<file path="config.mk">
export PLATFORM = ihp-sg13g2
export DESIGN_NAME = sha_compress
export DESIGN_NICKNAME = d
export VERILOG_FILES = /design/src/rtl/sha_compress.sv
export SDC_FILE = /design/constraint.sdc
export NUM_CORES = 2
export LEC_CHECK = 0
export ABC_AREA = 1
export BUFFER_PORTS_ARGS = -buffer_cell sg13g2_buf_2
export CORE_AREA = 25 25 675 678
export CTS_CLUSTER_DIAMETER = 40
export DETAILED_ROUTE_END_ITERATION = 10
export DIE_AREA = 0 0 700 703
export GPL_ROUTABILITY_DRIVEN = 0
export PLACE_DENSITY_LB_ADDON = 0.05
export SYNTH_ARGS = -nofsm -noshare
export SYNTH_HDL_FRONTEND = slang
export SYNTH_SLANG_ARGS = --single-unit
</file>
<file path="constraint.sdc">
create_clock -name clk -period 5.8 [get_ports clk]
set_clock_uncertainty 0.1 [all_clocks]
set_input_delay 0.87 -clock clk [delete_from_list [all_inputs] [get_ports clk]]
set_output_delay 0.87 -clock clk [all_outputs]
set_load 0.01 [all_outputs]
</file>
<file path="src/rtl/sha_compress.sv">
// SHA-256 block compression: one round per cycle over a 16-word sliding message
// schedule, folding each block into the chaining state and emitting the final digest.
module sha_compress #(
  parameter int NW = 32,
  parameter int NB = 512,
  parameter int NR = 64
) (
  input  logic            clk,
  input  logic            rst,
  input  logic [NB-1:0]   Block,
  input  logic            Start,
  input  logic            First,
  input  logic            Last,
  output logic            Ready,
  output logic [8*NW-1:0] Hash,
  output logic            Valid
);

  localparam int TW = $clog2(NR);

  localparam logic [8*NW-1:0] IV_VEC = {
    32'h6a09e667, 32'hbb67ae85, 32'h3c6ef372, 32'ha54ff53a,
    32'h510e527f, 32'h9b05688c, 32'h1f83d9ab, 32'h5be0cd19
  };

  localparam logic [NR*NW-1:0] K_TAB = {
    32'h428a2f98, 32'h71374491, 32'hb5c0fbcf, 32'he9b5dba5, 32'h3956c25b, 32'h59f111f1, 32'h923f82a4, 32'hab1c5ed5,
    32'hd807aa98, 32'h12835b01, 32'h243185be, 32'h550c7dc3, 32'h72be5d74, 32'h80deb1fe, 32'h9bdc06a7, 32'hc19bf174,
    32'he49b69c1, 32'hefbe4786, 32'h0fc19dc6, 32'h240ca1cc, 32'h2de92c6f, 32'h4a7484aa, 32'h5cb0a9dc, 32'h76f988da,
    32'h983e5152, 32'ha831c66d, 32'hb00327c8, 32'hbf597fc7, 32'hc6e00bf3, 32'hd5a79147, 32'h06ca6351, 32'h14292967,
    32'h27b70a85, 32'h2e1b2138, 32'h4d2c6dfc, 32'h53380d13, 32'h650a7354, 32'h766a0abb, 32'h81c2c92e, 32'h92722c85,
    32'ha2bfe8a1, 32'ha81a664b, 32'hc24b8b70, 32'hc76c51a3, 32'hd192e819, 32'hd6990624, 32'hf40e3585, 32'h106aa070,
    32'h19a4c116, 32'h1e376c08, 32'h2748774c, 32'h34b0bcb5, 32'h391c0cb3, 32'h4ed8aa4a, 32'h5b9cca4f, 32'h682e6ff3,
    32'h748f82ee, 32'h78a5636f, 32'h84c87814, 32'h8cc70208, 32'h90befffa, 32'ha4506ceb, 32'hbef9a3f7, 32'hc67178f2
  };

  typedef enum logic [1:0] {IDLE, ROUND, UPDATE} state_t;

  function automatic logic [NW-1:0] rotr(input logic [NW-1:0] x, input int n);
    return (x >> n) | (x << (NW - n));
  endfunction

  function automatic logic [NW-1:0] big_s0(input logic [NW-1:0] x);
    return rotr(x, 2) ^ rotr(x, 13) ^ rotr(x, 22);
  endfunction

  function automatic logic [NW-1:0] big_s1(input logic [NW-1:0] x);
    return rotr(x, 6) ^ rotr(x, 11) ^ rotr(x, 25);
  endfunction

  function automatic logic [NW-1:0] small_s0(input logic [NW-1:0] x);
    return rotr(x, 7) ^ rotr(x, 18) ^ (x >> 3);
  endfunction

  function automatic logic [NW-1:0] small_s1(input logic [NW-1:0] x);
    return rotr(x, 17) ^ rotr(x, 19) ^ (x >> 10);
  endfunction

  function automatic logic [NW-1:0] ch(input logic [NW-1:0] x, input logic [NW-1:0] y,
                                       input logic [NW-1:0] z);
    return (x & y) ^ (~x & z);
  endfunction

  function automatic logic [NW-1:0] maj(input logic [NW-1:0] x, input logic [NW-1:0] y,
                                        input logic [NW-1:0] z);
    return (x & y) ^ (x & z) ^ (y & z);
  endfunction

  function automatic logic [NW-1:0] iv(input int k);
    return IV_VEC[(7 - k)*NW +: NW];
  endfunction

  function automatic logic [NW-1:0] k_word(input logic [TW-1:0] idx);
    return K_TAB[(NR - 1 - int'(idx))*NW +: NW];
  endfunction

  state_t        state;
  logic [TW-1:0] t;
  logic          first_q;
  logic          last_q;
  logic [NW-1:0] hs [8];
  logic [NW-1:0] w  [16];
  logic [NW-1:0] wv [8];

  logic [NW-1:0]   t1;
  logic [NW-1:0]   t2;
  logic [NW-1:0]   w_new;
  logic [NW-1:0]   h_sum [8];
  logic [8*NW-1:0] h_flat;

  always_comb begin
    t1     = wv[7] + big_s1(wv[4]) + ch(wv[4], wv[5], wv[6]) + k_word(t) + w[0];
    t2     = big_s0(wv[0]) + maj(wv[0], wv[1], wv[2]);
    w_new  = small_s1(w[14]) + w[9] + small_s0(w[1]) + w[0];
    h_flat = '0;
    for (int k = 0; k < 8; k++) begin
      // A First block starts from IV regardless of whatever H currently holds.
      h_sum[k] = (first_q ? iv(k) : hs[k]) + wv[k];
      h_flat[(7 - k)*NW +: NW] = h_sum[k];
    end
  end

  // Control and chaining state
  always_ff @(posedge clk) begin
    if (!rst) begin
      state   <= IDLE;
      Ready   <= 1'b1;
      Valid   <= 1'b0;
      Hash    <= '0;
      t       <= '0;
      first_q <= 1'b0;
      last_q  <= 1'b0;
      for (int k = 0; k < 8; k++) hs[k] <= iv(k);
    end else begin
      Valid <= 1'b0;
      case (state)
        IDLE: begin
          if (Start) begin
            first_q <= First;
            last_q  <= Last;
            t       <= '0;
            Ready   <= 1'b0;
            state   <= ROUND;
          end
        end
        ROUND: begin
          t <= t + 1'b1;
          if (t == TW'(NR - 1)) state <= UPDATE;
        end
        UPDATE: begin
          for (int k = 0; k < 8; k++) hs[k] <= h_sum[k];
          if (last_q) begin
            Hash  <= h_flat;
            Valid <= 1'b1;
          end
          Ready <= 1'b1;
          state <= IDLE;
        end
        default: begin
          Ready <= 1'b1;
          state <= IDLE;
        end
      endcase
    end
  end

  // Message schedule window and working variables a..h (wv[0]..wv[7])
  always_ff @(posedge clk) begin
    if (state == IDLE && Start) begin
      for (int i = 0; i < 16; i++) w[i] <= Block[i*NW +: NW];
      for (int k = 0; k < 8; k++) wv[k] <= First ? iv(k) : hs[k];
    end else if (state == ROUND) begin
      for (int i = 0; i < 15; i++) w[i] <= w[i+1];
      w[15] <= w_new;
      wv[0] <= t1 + t2;
      wv[1] <= wv[0];
      wv[2] <= wv[1];
      wv[3] <= wv[2];
      wv[4] <= wv[3] + t1;
      wv[5] <= wv[4];
      wv[6] <= wv[5];
      wv[7] <= wv[6];
    end
  end

endmodule
</file>
# After elaboration in Yosys (flattened, before gate mapping)
# Memories as Yosys holds them, arrays and structs flattened.
# Index checks and enable logic that the tools add are counted.
# totals
input_bits	517
mem_bits_rw	1024
ff_bits	268
word_cells	170
output_inout_bits	258
n_memories	3
# memory_table
name	words	width	read_ports	rd_clocked_by_memory_dff	wr	line	source
w	16	32	16	0	16	82	logic [NW-1:0] w [16];
hs	8	32	8	0	8	81	logic [NW-1:0] hs [8];
wv	8	32	8	0	8	83	logic [NW-1:0] wv [8];
# classes
shifts	1
mux	65
bitwise	60
n_eq_ne	5
add_sub_neg	20
n_reduce_logical	9
# op_table
operator	count
$shiftx 2048x12->32 const A	1
$mux 32	48
$add 32x32->32	18
$xor 32x32->32	9
$and 32x32->32	5
$not 32->32	1
$or 1x1->1	32
$or 10x32->32	1
$or 13x32->32	1
$or 14x32->32	1
$or 15x32->32	1
$or 19x32->32	1
$or 21x32->32	1
$or 25x32->32	1
$or 26x32->32	1
$or 30x32->32	1
$or 7x32->32	1
$xor 32x22->32	1
$xor 32x29->32	1
$pmux 6 s2	1
$reduce_and 2->1	6
$mux 1	11
$sub 6x6->7 const A	1
$add 6x1->6 const B	1
other kinds (12)	14

# Longest topological paths before layout
# depth
depth_word	9
mapped_depth	71
depth_no_buf	64

# Worst setup path after synthesis
# OpenSTA, ideal clock, no wires.
# synth_timing
path_kind	flip-flop to flip-flop
startpoint	register t[1]
endpoint	memory wv[0][30]
path_slack_ps	863
stages_incl_launch_ff	69
period_less_slack_ps	4937
t_arrival_ps	4715
path_buffers	10
required_ps	5578
setup_ps	122
cell_sequence	dfrbpq_1 -> buf_16 -> inv_8 -> nand2_1 -> buf_8 -> nand2_2 -> buf_16 -> nand2_2 -> nand2_2 -> nand2_2 -> nand2_2 -> nor2_2 -> xor2_1 -> nand3_1 -> nand3_1 -> buf_2 -> nand2_1 -> nand2b_2 -> (+33 left out) -> buf_4 -> nand2_1 -> nand2_1 -> nand2_1 -> nand2_2 -> nor2_1 -> nor2_1 -> nand2_2 -> nand3_1 -> nand2_2 -> nand3_1 -> nand2_2 -> nand2_2 -> nand2_2 -> nand2_2 -> xnor2_1 -> o21ai_1 -> nand2_2
# synth_lines
item	line	source
start: declaration	78	logic [TW-1:0] t;
start signal: assignment	127	t <= t + 1'b1;
end: declaration	83	

==> out/metrics.yaml <==
n_antenna_cell: 0
mostFrequentLayoutCells: "nand2_1 (1,398), tiehi (1,292), dfrbpq_1 (1,287), inv_1 (1,265), a21oi_1 (1,095)"
groute.usage.overall_pct: 12.55
drv_fanout: 1
path_clk_slew_ns: 0.02
cts_sinks: 1292
critPathLaunchType: "register"
critPathLaunch: "t[1]"
final_area_sq_mm: 0.1878
grt_overflow: 0
worst_path_most_repeated_cell: "buf_1"
fillerInstances: 26460
ant_nets: 0
hpwlAfterDp_microns: 422100
initial_utilization_pct: 34.84
pin_count: 775
crit_type: "register to register"
layout.cells.non_filler: 13580
clk-insertion-delay-late_ns: 0.49
synth_top_area_share_pct: 43.04
worst-r2r-setup-slack_ns: 0.10
fmax_mhz: 175.5
remaining_drc_errors: 0
fin_crit_sh_pct: 98.22
route.vias.total: 80000
tap_cells: 0
tightest_slew_ns: 0.7930
cp-end-kind: "register"
r2r_cells: 65
cp_slowest_stage_delay_ns: 0.26
critPathMaxFanout: 8
cts_max_level: 6
hold_viol_final: 0
via_per_inst: 5.892
final_layout_size_suffix_gt1_share_pct: 12.31
cap_violations: 0
setup_viol: 0
portBuffers: 774
min_period_ns: 5.697
grt_max_degree: 17
antenna_found_initial: 8
hold_class: "register to register"
grt_pass1_vias: 80430
finalNetCount: 13820
r2r-end: "wv[0][134]"
synth_area_per_cell_sq_um: 13.84
synth_area_leader_cell: "dfrbpq_1"
ys_seq_elements: 1292
syn_inst: 10630
dr.pass1.iters: 5
rsz0062_at_grt: "true"
cts_buffers: 442
place_area_sq_mm: 0.1625
worstPathArrival_ns: 5.93
clockBufferDepth: 4
tns_ns: 0
r2r_start: "t[1]"
fp-row-count: 172
coreArea_sq_mm: 0.4222
drt-initial-drc-count: 5029
fin_util_pct: 44.47
crit_slowest_cell: "dfrbpq_2"
relSlewSlack_pct: 68.37
final_common_cell: "nand2_1"
status: "finished with violations"
yosysWarnings: 1
synth_area_sq_mm: 0.1471
ys_types: 38
fp.dieW_microns: 700
worstPathRequired_ns: 6.03
die-height_microns: 703
grt_pass1_wl_microns: 683300
synth_top_flop_cell: "dfrbpq_1"
cp-endpoint: "wv[0][134]"
die_area_sq_mm: 0.4921
yosysSeqAreaShare_pct: 43.04
dp_cells: 12720
ys_top_cells_by_area: "dfrbpq_1 (43%), xnor2_1 (7.2%), nand2_1 (7.0%)"
cts_tree: "built"
routedWlPerCell_microns: 36.85
violations: "fanout limit"
slew_violations: 0
area_delta_synth_final_pct: 27.65
root_buffer: "buf_16"
totalWireLength_microns: 500200
cts_hold_buf: 0
==> synthesized netlist by cell type (47+ instances only) <==
library cell,n
a21o_1,89
a21oi_1,1098
a22oi_1,898
and2_1,47
buf_1,810
buf_2,70
dfrbpq_1,1292
inv_1,1179
nand2_1,1415
nand2_2,110
nand2b_1,144
nand3_1,256
nor2_1,671
nor2b_1,174
nor3_1,191
o21ai_1,1037
xnor2_1,730
xor2_1,188
==> stage by stage <==
step           hold slack (ns)  setup WS [ns]
6_report                0.1869         0.1032
5_1_grt                 0.2011        -0.2377
4_1_cts                 0.1893         0.1059
3_5_place_dp            0.1825         0.1207
3_3_place_gp            0.1796        0.09166
2_1_floorplan           0.1663         0.8629
==> registers in the layout, indices dropped and copies added (netlist names), 2 cells and up <==
register / count
Hash: 256
hs: 256
state: 2
t: 6
w: 512
wv: 256
==> how the worst min path moves through the flow <==
stage	startpoint	to	slack [ns]	cells past startpoint
floorplan	w[0][507]	w[0][507]	0.17	2
global placement	w[0][497]	w[0][497]	0.18	2
detailed placement	hs[0][51]	hs[0][51]	0.18	2
CTS	hs[0][51]	hs[0][51]	0.19	2
global route	w[0][500]	w[0][500]	0.20	2
finish	hs[0][121]	hs[0][121]	0.19	2
==> area by class of cell <==
type	instances	area [sq um]	share of cell area (%)
tie	1292	9377	4.994
clock buffer	525	22660	12.07
sequential	1292	63300	33.71
multi-input combinational	7184	69110	36.81
clock inverter	194	1321	0.7035
timing repair buffer	1884	15330	8.162
inverter	1206	6668	3.551
==> kinds of logic (layout without fill, tap and decap cells) <==
family / after synthesis / count (layout) / share of synthesized area (%)
other: 1 / 1292 / 0.004935
AOI/OAI and AO/OA: 3159 / 3159 / 20.93
xor gates and xnor gates: 918 / 918 / 9.061
buffers and inverters: 2153 / 3809 / 10.07
and+or+nand+nor: 3107 / 3107 / 16.90
DFF: 1292 / 1292 / 43.04
==> routing by layer <==
| metal | global-route usage, % | part of all wire [%] | routed length, microns |
|---|---|---|---|
| Metal5 | 0.09016 | 0.36 | 1788 |
| Metal4 | 0.4115 | 3.7 | 18720 |
| Metal3 | 21.70 | 47 | 235000 |
| Metal2 | 28.60 | 49 | 244800 |
==> what timing repair did <==
item,in CTS,in global routing
gates resized for setup,0,63
setup buffers,0,135
endpoints found under the setup margin,0,28
==> worst max-delay path, delay by kind of cell (launching register included) <==
family	cells	cell delay (ns)
AND/OR/NAND/NOR	19	1.56
AO/OA/AOI/OAI	5	0.45
buffers and inverters	40	3.02
XOR/XNOR	1	0.11
flip-flops	1	0.26
Power is not shown: default switching activity piles up to over one toggle a cycle in this logic, so the estimate is an artifact.
